`src/rtl/vcu9p_mmcm_drp_ctrl.sv`:
```
// -----------------------------------------------------------------------------
// vcu9p_mmcm_drp_ctrl
// Runtime reconfiguration sequencer for an MMCME4. On a request it holds the
// MMCM in reset, read-modify-writes N_WR DRP registers taken from a constant
// configuration table, releases reset and waits (bounded) for lock.
//
// Ports
//   i_clk        controller / DRP clock (free-running MMCM input clock)
//   i_rst        synchronous active-high reset
//   i_req        one-cycle reconfiguration request
//   i_cfg_sel    configuration index, sampled with i_req
//   o_busy       sequence in progress
//   o_done       one-cycle pulse: sequence finished and MMCM locked
//   o_err        sticky error (bad index, DRDY timeout, lock timeout)
//   o_daddr/o_den/o_dwe/o_di, i_do/i_drdy   MMCM DRP port
//   o_mmcm_rst   MMCM RST
//   i_locked     MMCM LOCKED (asynchronous)
//   o_locked     i_locked after a 2-flop synchronizer
// -----------------------------------------------------------------------------
module vcu9p_mmcm_drp_ctrl #(
  parameter int unsigned N_CFG        = 2,
  parameter int unsigned N_WR         = 4,
  parameter logic [N_CFG*N_WR*39-1:0] CFG_TABLE = '0,
  parameter int unsigned DRDY_TIMEOUT = 64,
  parameter int unsigned LOCK_TIMEOUT = 65536
) (
  input  logic        i_clk,
  input  logic        i_rst,
  input  logic        i_req,
  input  logic [2:0]  i_cfg_sel,
  output logic        o_busy,
  output logic        o_done,
  output logic        o_err,
  output logic [6:0]  o_daddr,
  output logic        o_den,
  output logic        o_dwe,
  output logic [15:0] o_di,
  input  logic [15:0] i_do,
  input  logic        i_drdy,
  output logic        o_mmcm_rst,
  input  logic        i_locked,
  output logic        o_locked
);

  localparam int unsigned ENT_W   = 39;
  localparam int unsigned N_ENT   = N_CFG * N_WR;
  localparam int unsigned FI_W    = $clog2(N_ENT + 1);
  localparam int unsigned IDX_W   = (N_WR > 1) ? $clog2(N_WR) : 1;
  localparam int unsigned CNT_MAX = (LOCK_TIMEOUT > DRDY_TIMEOUT) ? LOCK_TIMEOUT : DRDY_TIMEOUT;
  localparam int unsigned CNT_W   = $clog2(CNT_MAX + 1);

  localparam logic [IDX_W-1:0] IDX_LAST  = IDX_W'(N_WR - 1);
  localparam logic [CNT_W-1:0] DRDY_LAST = CNT_W'(DRDY_TIMEOUT - 1);
  localparam logic [CNT_W-1:0] LOCK_LAST = CNT_W'(LOCK_TIMEOUT - 1);
  localparam logic [3:0]       N_CFG_V   = 4'(N_CFG);

  typedef enum logic [3:0] {
    ST_IDLE      = 4'd0,
    ST_RST_ON    = 4'd1,
    ST_RD        = 4'd2,
    ST_RD_WAIT   = 4'd3,
    ST_WR        = 4'd4,
    ST_WR_WAIT   = 4'd5,
    ST_RST_OFF   = 4'd6,
    ST_LOCK_WAIT = 4'd7,
    ST_ERR       = 4'd8
  } state_t;

  state_t           state_r, state_nxt_s;
  logic [2:0]       cfg_r;
  logic [IDX_W-1:0] idx_r, idx_nxt_s;
  logic [CNT_W-1:0] cnt_r, cnt_nxt_s;
  logic             accept_s, bad_req_s;
  logic             lock_meta_r;

  logic [FI_W-1:0]  flat_s;
  logic [ENT_W-1:0] entry_s;
  logic [6:0]       ent_addr_s;
  logic [15:0]      ent_mask_s, ent_data_s;

  logic             busy_nxt_s, done_nxt_s, err_nxt_s;
  logic             den_nxt_s, dwe_nxt_s, mmcm_rst_nxt_s;
  logic [6:0]       daddr_nxt_s;
  logic [15:0]      di_nxt_s;

  // State register.
  always_ff @(posedge i_clk) begin
    if (i_rst) begin
      state_r <= ST_IDLE;
    end else begin
      state_r <= state_nxt_s;
    end
  end

  // Next-state logic, including entry index and shared timeout counter.
  always_comb begin
    state_nxt_s = state_r;
    idx_nxt_s   = idx_r;
    cnt_nxt_s   = cnt_r;
    accept_s    = 1'b0;
    bad_req_s   = 1'b0;
    case (state_r)
      ST_IDLE: begin
        // A request coinciding with the done pulse is dropped.
        if (i_req && !o_done) begin
          if ({1'b0, i_cfg_sel} < N_CFG_V) begin
            accept_s    = 1'b1;
            idx_nxt_s   = '0;
            state_nxt_s = ST_RST_ON;
          end else begin
            bad_req_s = 1'b1;
          end
        end else begin
          state_nxt_s = ST_IDLE;
        end
      end
      ST_RST_ON: state_nxt_s = ST_RD;
      ST_RD: begin
        cnt_nxt_s   = '0;
        state_nxt_s = ST_RD_WAIT;
      end
      ST_RD_WAIT: begin
        if (i_drdy) begin
          state_nxt_s = ST_WR;
        end else if (cnt_r == DRDY_LAST) begin
          state_nxt_s = ST_ERR;
        end else begin
          cnt_nxt_s = cnt_r + CNT_W'(1);
        end
      end
      ST_WR: begin
        cnt_nxt_s   = '0;
        state_nxt_s = ST_WR_WAIT;
      end
      ST_WR_WAIT: begin
        if (i_drdy) begin
          if (idx_r == IDX_LAST) begin
            state_nxt_s = ST_RST_OFF;
          end else begin
            idx_nxt_s   = idx_r + IDX_W'(1);
            state_nxt_s = ST_RD;
          end
        end else if (cnt_r == DRDY_LAST) begin
          state_nxt_s = ST_ERR;
        end else begin
          cnt_nxt_s = cnt_r + CNT_W'(1);
        end
      end
      ST_RST_OFF: begin
        cnt_nxt_s   = '0;
        state_nxt_s = ST_LOCK_WAIT;
      end
      ST_LOCK_WAIT: begin
        // o_locked is forced low while the MMCM sits in reset, so a high
        // value here is a genuine post-reconfiguration lock.
        if (o_locked) begin
          state_nxt_s = ST_IDLE;
        end else if (cnt_r == LOCK_LAST) begin
          state_nxt_s = ST_ERR;
        end else begin
          cnt_nxt_s = cnt_r + CNT_W'(1);
        end
      end
      ST_ERR:  state_nxt_s = ST_IDLE;
      default: state_nxt_s = ST_IDLE;
    endcase
  end

  // Table lookup for the entry the next DRP access will use.
  always_comb begin
    flat_s  = FI_W'(cfg_r) * FI_W'(N_WR) + FI_W'(idx_nxt_s);
    entry_s = '0;
    for (int unsigned k = 0; k < N_ENT; k++) begin
      if (flat_s == FI_W'(k)) begin
        entry_s = CFG_TABLE[k*ENT_W +: ENT_W];
      end else begin
        entry_s = entry_s;
      end
    end
    ent_addr_s = entry_s[38:32];
    ent_mask_s = entry_s[31:16];
    ent_data_s = entry_s[15:0];
  end

  // Output decode: next values of the registered outputs.
  always_comb begin
    busy_nxt_s     = (state_nxt_s != ST_IDLE) && (state_nxt_s != ST_ERR);
    mmcm_rst_nxt_s = (state_nxt_s == ST_RST_ON) || (state_nxt_s == ST_RD) ||
                     (state_nxt_s == ST_RD_WAIT) || (state_nxt_s == ST_WR) ||
                     (state_nxt_s == ST_WR_WAIT);
    den_nxt_s      = (state_nxt_s == ST_RD) || (state_nxt_s == ST_WR);
    dwe_nxt_s      = (state_nxt_s == ST_WR);
    done_nxt_s     = (state_r == ST_LOCK_WAIT) && (state_nxt_s == ST_IDLE);
    if (den_nxt_s) begin
      daddr_nxt_s = ent_addr_s;
    end else begin
      daddr_nxt_s = o_daddr;
    end
    // Entering WR happens exactly on the RD_WAIT cycle where i_do is valid.
    if (state_nxt_s == ST_WR) begin
      di_nxt_s = (i_do & ent_mask_s) | (ent_data_s & ~ent_mask_s);
    end else begin
      di_nxt_s = o_di;
    end
    if (accept_s) begin
      err_nxt_s = 1'b0;
    end else if (bad_req_s || (state_nxt_s == ST_ERR)) begin
      err_nxt_s = 1'b1;
    end else begin
      err_nxt_s = o_err;
    end
  end

  // Datapath registers: selected configuration, entry index, timeout counter.
  always_ff @(posedge i_clk) begin
    if (i_rst) begin
      cfg_r <= 3'd0;
      idx_r <= '0;
      cnt_r <= '0;
    end else begin
      cfg_r <= accept_s ? i_cfg_sel : cfg_r;
      idx_r <= idx_nxt_s;
      cnt_r <= cnt_nxt_s;
    end
  end

  // Registered outputs.
  always_ff @(posedge i_clk) begin
    if (i_rst) begin
      o_busy     <= 1'b0;
      o_done     <= 1'b0;
      o_err      <= 1'b0;
      o_daddr    <= 7'd0;
      o_den      <= 1'b0;
      o_dwe      <= 1'b0;
      o_di       <= 16'd0;
      o_mmcm_rst <= 1'b0;
    end else begin
      o_busy     <= busy_nxt_s;
      o_done     <= done_nxt_s;
      o_err      <= err_nxt_s;
      o_daddr    <= daddr_nxt_s;
      o_den      <= den_nxt_s;
      o_dwe      <= dwe_nxt_s;
      o_di       <= di_nxt_s;
      o_mmcm_rst <= mmcm_rst_nxt_s;
    end
  end

  // Two-flop synchronizer for the asynchronous LOCKED input.
  always_ff @(posedge i_clk) begin
    if (i_rst) begin
      lock_meta_r <= 1'b0;
      o_locked    <= 1'b0;
    end else begin
      lock_meta_r <= i_locked;
      o_locked    <= lock_meta_r;
    end
  end

endmodule

```
`config.mk`:
```
export PLATFORM = ihp-sg13g2
export DESIGN_NAME = vcu9p_mmcm_drp_ctrl
export DESIGN_NICKNAME = d
export VERILOG_FILES = /design/src/rtl/vcu9p_mmcm_drp_ctrl.sv
export SDC_FILE = /design/constraint.sdc
export NUM_CORES = 1
export LEC_CHECK = 0
export BUFFER_PORTS_ARGS = -buffer_cell sg13g2_buf_2
export CAP_MARGIN = 15
export CORE_MARGIN = 18
export CORE_UTILIZATION = 45
export CTS_CLUSTER_DIAMETER = 30
export DETAILED_ROUTE_END_ITERATION = 7
export HOLD_SLACK_MARGIN = 0.1
export MAX_ROUTING_LAYER = Metal4
export PLACE_DENSITY = 0.68
export SYNTH_ARGS = -nofsm -noshare
export SYNTH_HDL_FRONTEND = slang
export SYNTH_SLANG_ARGS = --single-unit
```
`constraint.sdc`:
```
create_clock -name i_clk -period 1.8 [get_ports i_clk]
set_clock_uncertainty 0.05 [all_clocks]
set_input_delay 0.27 -clock i_clk [delete_from_list [all_inputs] [get_ports i_clk]]
set_output_delay 0.27 -clock i_clk [all_outputs]
set_load 0.01 [all_outputs]
```
[Word-level counts from Yosys, hierarchy flattened]
Cells that the tools add are included.
Operators by class
  equality and inequality tests: 25
  magnitude comparators: 1
  mux-type cells: 25
  reductions and logical operators: 20
  add/sub/neg operators: 2
Operator list (count)
  $mux W17: 4
  $pmux W17 S3: 1
  $pmux W4 S8: 1
  $mux W4: 7
  $eq A4 B3 Y1 const B: 6
  $add A17 B1 Y17 const B: 1
  $eq A17 B16 Y1 const B: 1
  $eq A17 B6 Y1 const B: 1
  $eq A4 B2 Y1 const B: 4
  $ne A2 B2 Y1 const B: 8
  $reduce_and A5 Y1: 2
  $eq A4 B1 Y1 const B: 2
  $logic_not A4 Y1: 2
  $mux W2: 4
  $logic_or A1 B1 Y1: 6
  $mux W1: 6
  $eq A4 B4 Y1 const B: 1
  $ne A4 B4 Y1 const B: 1
  $pmux W2 S2: 1
  $reduce_bool A4 Y1: 1
  $reduce_or A2 Y1: 2
  $logic_and A1 B1 Y1: 3
  $lt A3 B2 Y1 const B: 1
  $mux W3: 1
  other kinds (6): 6
Word-level totals
  register bits after elaboration: 31
  input bits: 24
  logic and storage cells: 84

[Logic depth before layout (Yosys ltp)]
Gate-level depths: netlist of the first run.
  word-level depth: 9
  mapped depth: 9

[Least setup slack after synthesis of the first run]
No wires, ideal clock.
  path type: reg-to-reg
  start: register cnt_r[1]
  end: register cnt_r[8]
  clock period less this slack: 1.421 ns
  buffers on the path: 2
  stages on the path, launching flop included: 9
  arrival time: 1.243 ns
  setup slack: 0.379 ns
  cells stage by stage: dfrbpq_1 > nand4_1 > nor3_2 > a21oi_2 > o21ai_1 > buf_8 > buf_16 > nand4_1 > o21ai_1
On the way
  cells in the longest elaborated chain, start to end: 4
  elaborated cells between the ends (all ways): 11
  classes of those cells: 1 x add/sub; 4 x eq/ne; 5 x mux; 1 x reduce/logical
RTL lines
  start: declaration: RTL line 72  | logic [CNT_W-1:0] cnt_r, cnt_nxt_s;
  start signal: assignment: RTL line 223  | cnt_r <= cnt_nxt_s;
  $add A17 B1 Y17: RTL line 128, 146, 161
  $mux W17 (on tied branches): RTL line 158, 125, 143
  $mux W17 (on tied branches): RTL line 156, 136
  $pmux W17 S3: RTL line 102  | case (state_r)
Several ways; a longest one is shown, not always the timed one. The select of a mux whose other input is x is not followed.
A chain may end at the register's enable or synchronous reset.

[Final worst setup path of the first run]
  start: register cnt_r[10]
  end: register cnt_r[0]
On the way
  cells in the longest elaborated chain, start to end: 3
  elaborated cells between the ends (all ways): 5
  classes of those cells: 4 x eq/ne; 1 x reduce/logical
RTL lines (RTL line)
  $eq A17 B16 Y1 / $eq A17 B6 Y1 (equally long branches): 158, 125, 143
  $ne A2 B2 Y1 (no line)
  $reduce_and A5 Y1 (no line) *
Every way passes the cells marked *; elsewhere a longest branch is shown, timed or not.

==> impl_metrics.yaml, run 1 <==
status:
  status: "complete, no violations"
worst_setup_path:
  crit_type: "reg -> reg"
  cp-end-kind: "flip-flop"
  worstSetupStartpointType: "flip-flop"
  cp_max_fo: 6
  critPathRequiredTime_ns: 1.85
  reg2reg_depth: 8
  arrival_ns: 1.70
timing:
  max-slew-margin-rel_pct: 88.0
  max_slew.worst_pin.slew_ns: 0.301
  post-route-period-util_pct: 91.8
  fin_tns_setup_ns: 0
  finalSetupViolations: 0
  fmax_mhz: 605
  rsz0062_at_grt: "false"
  hold_viol: 0
  finalCriticalPeriod_ns: 1.65
  drv_slew: 0
  fanout_violations: 0
clocking:
  cts_root_buf: "buf_4"
  clock_path_buffers: 2
  cts_tree: "built"
  clock-sinks: 31
  clk_latency_ns: 0.23
  cts_max_level: 3
  clk_pin_slew_ns: 0.04
  cts_buffers: 9
layout:
  area_growth_pct: 10.2
  drive_gt1_share_pct: 9.14
  largest_register_ffs: 17
  regMostFlops: "cnt_r"
  utilization_pct: 50.4
  fill_cells: 558
  num_antenna_cells: 0
  num-nets-final: 386
  stdcell_area_mm2: 0.00453
  largestRegisters: "cnt_r: 17 flops, state_r: 4 flops, idx_r: 2 flops"
logic_synthesis:
  synth_area_mm2: 0.00411
  synthFlopType: "dfrbpq_1"
  ys_seq_area_share_pct: 37.0
  ys_ff_latch: 31
  synthCells: 294
  yosysMostFrequentCell: "dfrbpq_1"
  synth_top_cells_by_count: "31 x dfrbpq_1, 30 x buf_1, 26 x o21ai_1"
  synth.avg_cell_area_um2: 14.0
  netlist_top_cells_area: "dfrbpq_1 37%, nand4_1 6.4%, o21ai_1 5.7%"
  ys_types: 33
  yosys_warnings: 1
  yosysTopAreaCell: "dfrbpq_1"
  synth.top_cell.area_share_pct: 37.0
detailed_routing:
  num_vias: 2167
  drc_errors: 0
  drt_first_pass_iters: 4
  wl_per_cell_um: 21.8
  drt_iter0_drc: 215
  drt-total-wl_um: 7880
  vias_per_cell: 6.00
  wl_metal2_um: 4020
  wl_metal3_um: 3470
  wl_metal4_um: 390
  final_antenna_net_count: 0
placement:
  place_congestion: 0.644
  place_hpwl_um: 5950
  dpl_cell_area_mm2: 0.00435
  io_buffers: 13
floorplanning:
  core_area_mm2: 0.00898
  n_tap_cell: 0
  pin_count: 54
  die_area_mm2: 0.0173
  initial_core_util_pct: 45.8
  rows: 25
  die_h_um: 132
  fp.dieW_um: 132
power_and_ir_drop:
  powerDensity_mw_per_mm2: 325
  p_leak_nw: 286
  peakVddDrop_uv: 2060
hold_path:
  holdPathStages: 2
  holdCritPathClass: "in -> reg"
job:
  maxCapViolCount: 0
global_route:
  grt_pass1_vias: 2163
  antenna_found_initial: 0
  grt_use_total_pct: 9.33
  gr-total-overflow: 0
  grt_max_degree: 9
  grt_pass1_wl_um: 13100
path summary, 6_finish.rpt:
kind / end / slack [ns] / start
max: cnt_r[0] / 0.15 / cnt_r[10]
min: lock_meta_r / 0.14 / i_locked
max reg2reg: cnt_r[0] / 0.15 / cnt_r[10]
min reg2reg: o_locked / 0.21 / lock_meta_r
kinds of logic after synthesis:
family | count (synthesis) | share of synthesized area [%]
other | 2 | 0.353
AO/OA/AOI/OAI | 53 | 13.6
AND/OR/NAND/NOR | 154 | 35.7
flip-flops | 31 | 37.0
buffers and inverters | 53 | 13.1
XOR/XNOR | 1 | 0.353
per-layer routing:
layer	GRT usage (%)	share of wire [%]	up-vias
Metal4	0.165	4.9	0
Metal2	17.6	51	941
Metal5	-	0	-
Metal1	-	-	1150
Metal3	10.0	44	76
where the power goes:
group          total, mW  switching, mW  internal [mW]
clock network      0.354          0.170          0.184
registers          0.964        0.00991          0.954
logic              0.152         0.0987         0.0530
total               1.47          0.279           1.19
final cells by class:
| cell class | instances | area (um^2) | area share (%) |
|---|---|---|---|
| flip-flops and latches | 31 | 1520 | 33.5 |
| clock inverters | 1 | 5.44 | 0.120 |
| repair buffers | 49 | 388 | 8.57 |
| clock buffers | 9 | 131 | 2.88 |
| multi-input cells | 208 | 2040 | 45.2 |
| inverters | 9 | 49.0 | 1.08 |
| tie cells | 54 | 392 | 8.65 |
repair_timing:
| action | 4_1_cts | 5_1_grt |
|---|---|---|
| setup endpoints to repair | 0 | 12 |
| setup buffers | 0 | 5 |
| hold buffers | 0 | 0 |
| resized for setup | 0 | 1 |
cell usage in the layout, fill, tap and decap left out, types with 11 or more instances in the layout:
master	instances
nand3_1	12
nand4_1	24
tiehi	31
o21ai_1	26
a221oi_1	11
nor2b_1	11
nand2b_1	20
dfrbpq_1	31
tielo	23
buf_2	18
nor3_1	21
nand2_1	13
nor2_1	17
buf_1	31
worst max-delay path, cell delays in order (launching register included):
cell      delay (ns)
dfrbpq_1        0.25
nand4_1         0.29
nor4_1          0.23
a21oi_2         0.16
o21ai_1         0.09
buf_2           0.13
buf_2           0.11
nand4_1         0.12
a21oi_1         0.09
stage by stage:
step                      std cells  total power, mW  worst slack (ns)  hold WS (ns)
after floorplan                 346             1.11             0.379         0.196
after global placement          346             1.12            0.0846         0.200
after detailed placement        346             1.12            0.0939         0.200
after CTS                       356             1.48            0.0683         0.132
after global routing            361             1.53            0.0238         0.110
final                           361             1.47             0.148         0.138
(Power assumes the default switching activity.)
==> inputs of run 2 (changes only) <==
CAP_MARGIN = not set   (was 15)
CELL_PAD_IN_SITES_DETAIL_PLACEMENT = 1   (was not set)
CELL_PAD_IN_SITES_GLOBAL_PLACEMENT = 2   (was not set)
CORE_UTILIZATION = 35   (was 45)
PLACE_DENSITY = not set   (was 0.68)
PLACE_DENSITY_LB_ADDON = 0.1   (was not set)
==> run 2 against run 1 <==
Against the previous run:
- die area rose by 20%
- sequential cell count is the same
- worst hold slack improved by 0.0088 ns
- via count shrank 2.7%
- non-clock buffer count up 1
- first-iteration DRC count decreased by 37%
- clock power is essentially flat
- critical endpoint is now cnt_r[3]
- largest cell class unchanged
- largest power group unchanged
- highest routed layer unchanged
==> impl_metrics.yaml, run 2 (synthesis gave the netlist of run 1 again) <==
timing:
  hold_viol: 0
  fmax_mhz: 614
  rsz0062_at_grt: "false"
  finalSetupViolations: 0
  post-route-period-util_pct: 90.5
  fanout_violations: 0
  drv_slew: 0
  max-slew-margin-rel_pct: 86.8
  max_slew.worst_pin.slew_ns: 0.332
  finalCriticalPeriod_ns: 1.63
  fin_tns_setup_ns: 0
clocking:
  ctsResizeCount: 0
  cts_max_level: 3
  ctsHoldBuffers: 0
  cts_root_buf: "buf_4"
  clk_latency_ns: 0.23
  clk_pin_slew_ns: 0.04
  clock_path_buffers: 2
  cts_tree: "built"
  clock-sinks: 31
  postCtsSetupRepairBufs: 0
  cts_buffers: 9
job:
  maxCapViolCount: 0
floorplanning:
  initial_core_util_pct: 36.0
  die_area_mm2: 0.0208
  rows: 28
  n_tap_cell: 0
  core_area_mm2: 0.0114
  pin_count: 54
  die_h_um: 144
  fp.dieW_um: 144
worst_setup_path:
  critPathMaxStageDelay_ns: 0.27
  critPathSlowestCell: "nor3_1"
  reg2reg_depth: 7
  path_common_cell: "nand4_1"
  worstSetupStartpointType: "flip-flop"
  r2r-start: "cnt_r[11]"
  critPathRequiredTime_ns: 1.84
  reg2reg_slack_ns: 0.17
  timing.rr.end: "cnt_r[3]"
  crit_buf_inv: 1
  arrival_ns: 1.67
  cpLargestDelayFamily: "simple AND/OR/NAND/NOR gates"
  cp_cell_sequence: "nand4_1, nor3_1, nand4_1, nand3_1, buf_2, a221oi_1, o21ai_1"
  cp_max_fo: 6
  cp-end-kind: "flip-flop"
  crit_type: "reg -> reg"
layout:
  drive_gt1_share_pct: 8.29
  final-seq-area_mm2: 0.00152
  num-nets-final: 387
  num_antenna_cells: 0
  multi_input_area_mm2: 0.00204
  layout_common_cells: "34 x buf_1, 31 x dfrbpq_1, 31 x tiehi, 26 x o21ai_1, 24 x nand4_1"
  largest_register_ffs: 17
  area_growth_pct: 10.1
  fill_cells: 878
  layout.cells.non_filler: 362
  largestRegisters: "cnt_r: 17 flops, state_r: 4 flops, idx_r: 2 flops"
  layout_commonest_cell: "buf_1"
  regMostFlops: "cnt_r"
power_and_ir_drop:
  p_total_mw: 1.48
  p_sw_share_pct: 19.1
  p_leak_nw: 405
  peakVddDrop_uv: 2450
  power_frac_clock_pct: 24.0
  powerDensity_mw_per_mm2: 326
  power_frac_seq_pct: 65.2
  p_sw_mw: 0.282
  intPower_mw: 1.19
  power_frac_comb_pct: 10.7
placement:
  io_buffers: 13
  dp_cells: 352
  place_hpwl_um: 7160
  place_congestion: 0.596
global_route:
  gr-total-overflow: 0
  grt_pass1_wl_um: 14700
  grt_pass1_vias: 2342
  grt_max_degree: 9
  antenna_found_initial: 0
  grt_use_total_pct: 8.56
detailed_routing:
  drt-total-wl_um: 9070
  num_vias: 2108
  drt_iter0_drc: 135
  wl_per_cell_um: 25.0
  vias_per_cell: 5.82
  drc_errors: 0
  final_antenna_net_count: 0
  drt_first_pass_iters: 4
hold_path:
  holdPathStages: 2
  holdCritPathClass: "in -> reg"
  min_from: "i_locked"
  min_to: "lock_meta_r"
status:
  status: "complete, no violations"
[run 2: layout make-up]
type	instances	share of cell area [%]
Multi-Input combinational cell	208	45.0
Sequential cell	31	33.6
Tie cell	54	8.66
Timing Repair Buffer	50	8.66
Clock buffer	9	2.89
Inverter	9	1.08
Clock inverter	1	0.120
[run 2: per-stage QoR]
stage | util (%) | hold WS [ns] | worst slack [ns] | area [um^2]
floorplan | - | 0.196 | 0.379 | 4490
global placement | 38.4 | 0.198 | 0.193 | 4390
detailed placement | 38.4 | 0.203 | 0.178 | 4390
CTS | 39.6 | 0.137 | 0.157 | 4530
global route | 39.6 | 0.124 | 0.00422 | 4530
finish | 39.6 | 0.147 | 0.170 | 4530
[run 2: worst max path at each step]
stage                to  depth (start not counted)  slack, ns  startpoint
5_1_grt        cnt_r[3]                          7      0.004   cnt_r[13]
3_5_place_dp   cnt_r[1]                          7       0.18   cnt_r[11]
6_report       cnt_r[3]                          7       0.17   cnt_r[11]
4_1_cts        cnt_r[1]                          7       0.16   cnt_r[11]
2_1_floorplan  cnt_r[8]                          8       0.38    cnt_r[1]
3_3_place_gp   cnt_r[3]                          7       0.19   cnt_r[11]
[run 2: routing by layer]
| metal | share of wire (%) | wire, um | GRT usage (%) | up-vias |
|---|---|---|---|---|
| Metal1 | - | - | - | 1140 |
| Metal3 | 46 | 4140 | 9.82 | 19 |
| Metal2 | 53 | 4790 | 15.5 | 949 |
| Metal4 | 1.5 | 135 | 0 | 0 |
| Metal5 | 0 | 0 | - | - |
[run 2: power groups by stage]
stage | logic (mW) | registers [mW] | clock network, mW
6_report | 0.159 | 0.963 | 0.354
5_1_grt | 0.180 | 0.963 | 0.404
4_1_cts | 0.157 | 0.962 | 0.373
3_5_place_dp | 0.156 | 0.973 | 0
3_3_place_gp | 0.156 | 0.973 | 0
2_1_floorplan | 0.136 | 0.971 | 0
[run 2: worst register-to-register path, stage delays in order (launching register included)]
cell and delay, ns:
dfrbpq_1 0.23, nand4_1 0.23, nor3_1 0.27, nand4_1 0.20
nand3_1 0.20, buf_2 0.16, a221oi_1 0.05, o21ai_1 0.11
==> inputs of run 3 (changes only) <==
CTS_CLUSTER_DIAMETER = 150   (was 30)
REMOVE_ABC_BUFFERS = 1   (was not set)
==> run 3 against run 2 <==
Against the previous run:
- combinational power is essentially flat
- cell area up 0.48%
- critical path depth unchanged
- first-iteration DRC count grew 10%
- sequential share of layout area is 0.16 points lower
- non-clock buffer count grew 2
- via count grew 3.6%
- largest cell class unchanged
- worst hold slack lost 0.011 ns
- total power is 0.43% higher
- utilization increased by 0.19 points
==> impl_metrics.yaml, run 3 (synthesis gave the netlist of run 1 again) <==
status:
  status: "complete, no violations"
layout:
  regMostFlops: "cnt_r"
  largest_register_ffs: 17
  layout_commonest_cell: "buf_1"
  final-seq-area_mm2: 0.00152
  layout_common_cells: "36 x buf_1, 31 x dfrbpq_1, 31 x tiehi, 26 x o21ai_1, 24 x nand4_1"
  multi_input_area_mm2: 0.00204
  largestRegisters: "cnt_r: 17 flops, state_r: 4 flops, idx_r: 2 flops"
  drive_gt1_share_pct: 8.52
  num-nets-final: 389
  fill_cells: 855
  area_growth_pct: 10.6
  num_antenna_cells: 0
timing:
  fin_tns_setup_ns: 0
  finalCriticalPeriod_ns: 1.65
  hold_viol: 0
  drv_slew: 0
  post-route-period-util_pct: 91.5
  fmax_mhz: 607
  max-slew-margin-rel_pct: 87.0
  fanout_violations: 0
  setup_ws_ns: 0.153
  max_slew.worst_pin.slew_ns: 0.325
  finalSetupViolations: 0
  rsz0062_at_grt: "false"
detailed_routing:
  drt-total-wl_um: 9340
  num_vias: 2183
  drt_first_pass_iters: 4
  final_antenna_net_count: 0
  vias_per_cell: 6.00
  drt_iter0_drc: 149
  drc_errors: 0
  wl_per_cell_um: 25.6
worst_setup_path:
  critPathLaunch: "cnt_r[1]"
  arrival_ns: 1.70
  critPathRequiredTime_ns: 1.85
  r2r-start: "cnt_r[1]"
  reg2reg_depth: 7
  cp_max_fo: 8
  worstSetupStartpointType: "flip-flop"
  timing.rr.end: "cnt_r[13]"
  cp-endpoint: "cnt_r[13]"
  reg2reg_slack_ns: 0.15
  cp-end-kind: "flip-flop"
  crit_type: "reg -> reg"
power_and_ir_drop:
  p_leak_nw: 411
  peakVddDrop_uv: 2810
  powerDensity_mw_per_mm2: 326
  p_total_mw: 1.48
clocking:
  cts_root_buf: "buf_4"
  cts_max_level: 3
  clock-sinks: 31
  cts_buffers: 9
  cts_tree: "built"
  clk_pin_slew_ns: 0.04
  clock_path_buffers: 2
  clk_latency_ns: 0.24
global_route:
  grt_max_degree: 9
  grt_use_total_pct: 8.81
  antenna_found_initial: 0
  gr-total-overflow: 0
  grt_pass1_wl_um: 14900
  grt_pass1_vias: 2355
floorplanning:
  fp.dieW_um: 144
  n_tap_cell: 0
  rows: 28
  initial_core_util_pct: 36.0
  core_area_mm2: 0.0114
  die_area_mm2: 0.0208
  die_h_um: 144
  pin_count: 54
job:
  maxCapViolCount: 0
placement:
  post-place-ws_ns: 0.161
  io_buffers: 13
  place_congestion: 0.609
  place_hpwl_um: 7190
hold_path:
  holdCritPathClass: "in -> reg"
-- run 3: area by class of cell --
class | count | area share [%]
Multi-Input combinational cell | 208 | 45.0
Clock inverter | 1 | 0.120
Inverter | 9 | 1.08
Timing Repair Buffer | 52 | 8.94
Clock buffer | 9 | 2.87
Sequential cell | 31 | 33.4
Tie cell | 54 | 8.62
-- run 3: worst max-delay path, stage by stage, from the launching register on --
cell,delay [ns]
dfrbpq_1,0.25
and4_2,0.23
nand3_1,0.23
or4_1,0.25
nand3_1,0.09
buf_1,0.21
a221oi_1,0.10
o21ai_1,0.12
-- run 3: metrics by stage --
step / instance area (um^2) / instances / util, % / hold WS [ns]
final: 4550 / 364 / 39.8 / 0.136
after global routing: 4550 / 364 / 39.8 / 0.116
after CTS: 4520 / 362 / 39.6 / 0.129
after detailed placement: 4390 / 352 / 38.4 / 0.202
after global placement: 4390 / 352 / 38.4 / 0.197
after floorplan: 4000 / 302 / - / 0.193
-- run 3: metal layers --
metal | global-route usage (%) | vias up | routed length [um]
Metal1 | - | 1149 | -
Metal5 | - | - | 0
Metal4 | 0 | 0 | 112
Metal2 | 16.4 | 1007 | 5070
Metal3 | 9.75 | 27 | 4160
-- run 3: power breakdown --
part	switching (mW)	internal [mW]
combinational	0.103	0.0541
clock	0.177	0.184
sequential	0.00905	0.954
total	0.289	1.19
-- run 3: worst min-delay path by stage --
| stage | from | to | slack [ns] | depth (start not counted) |
|---|---|---|---|---|
| 3_3_place_gp | lock_meta_r | o_locked | 0.20 | 1 |
| 5_1_grt | i_locked | lock_meta_r | 0.12 | 2 |
| 6_report | i_locked | lock_meta_r | 0.14 | 2 |
| 2_1_floorplan | lock_meta_r | o_locked | 0.19 | 1 |
| 3_5_place_dp | lock_meta_r | o_locked | 0.20 | 1 |
| 4_1_cts | i_locked | lock_meta_r | 0.13 | 2 |
-- run 3: timing repair --
item	CTS	global route
resized for setup	0	1
setup endpoints to repair	0	11
setup buffers	0	2
hold buffers	0	0
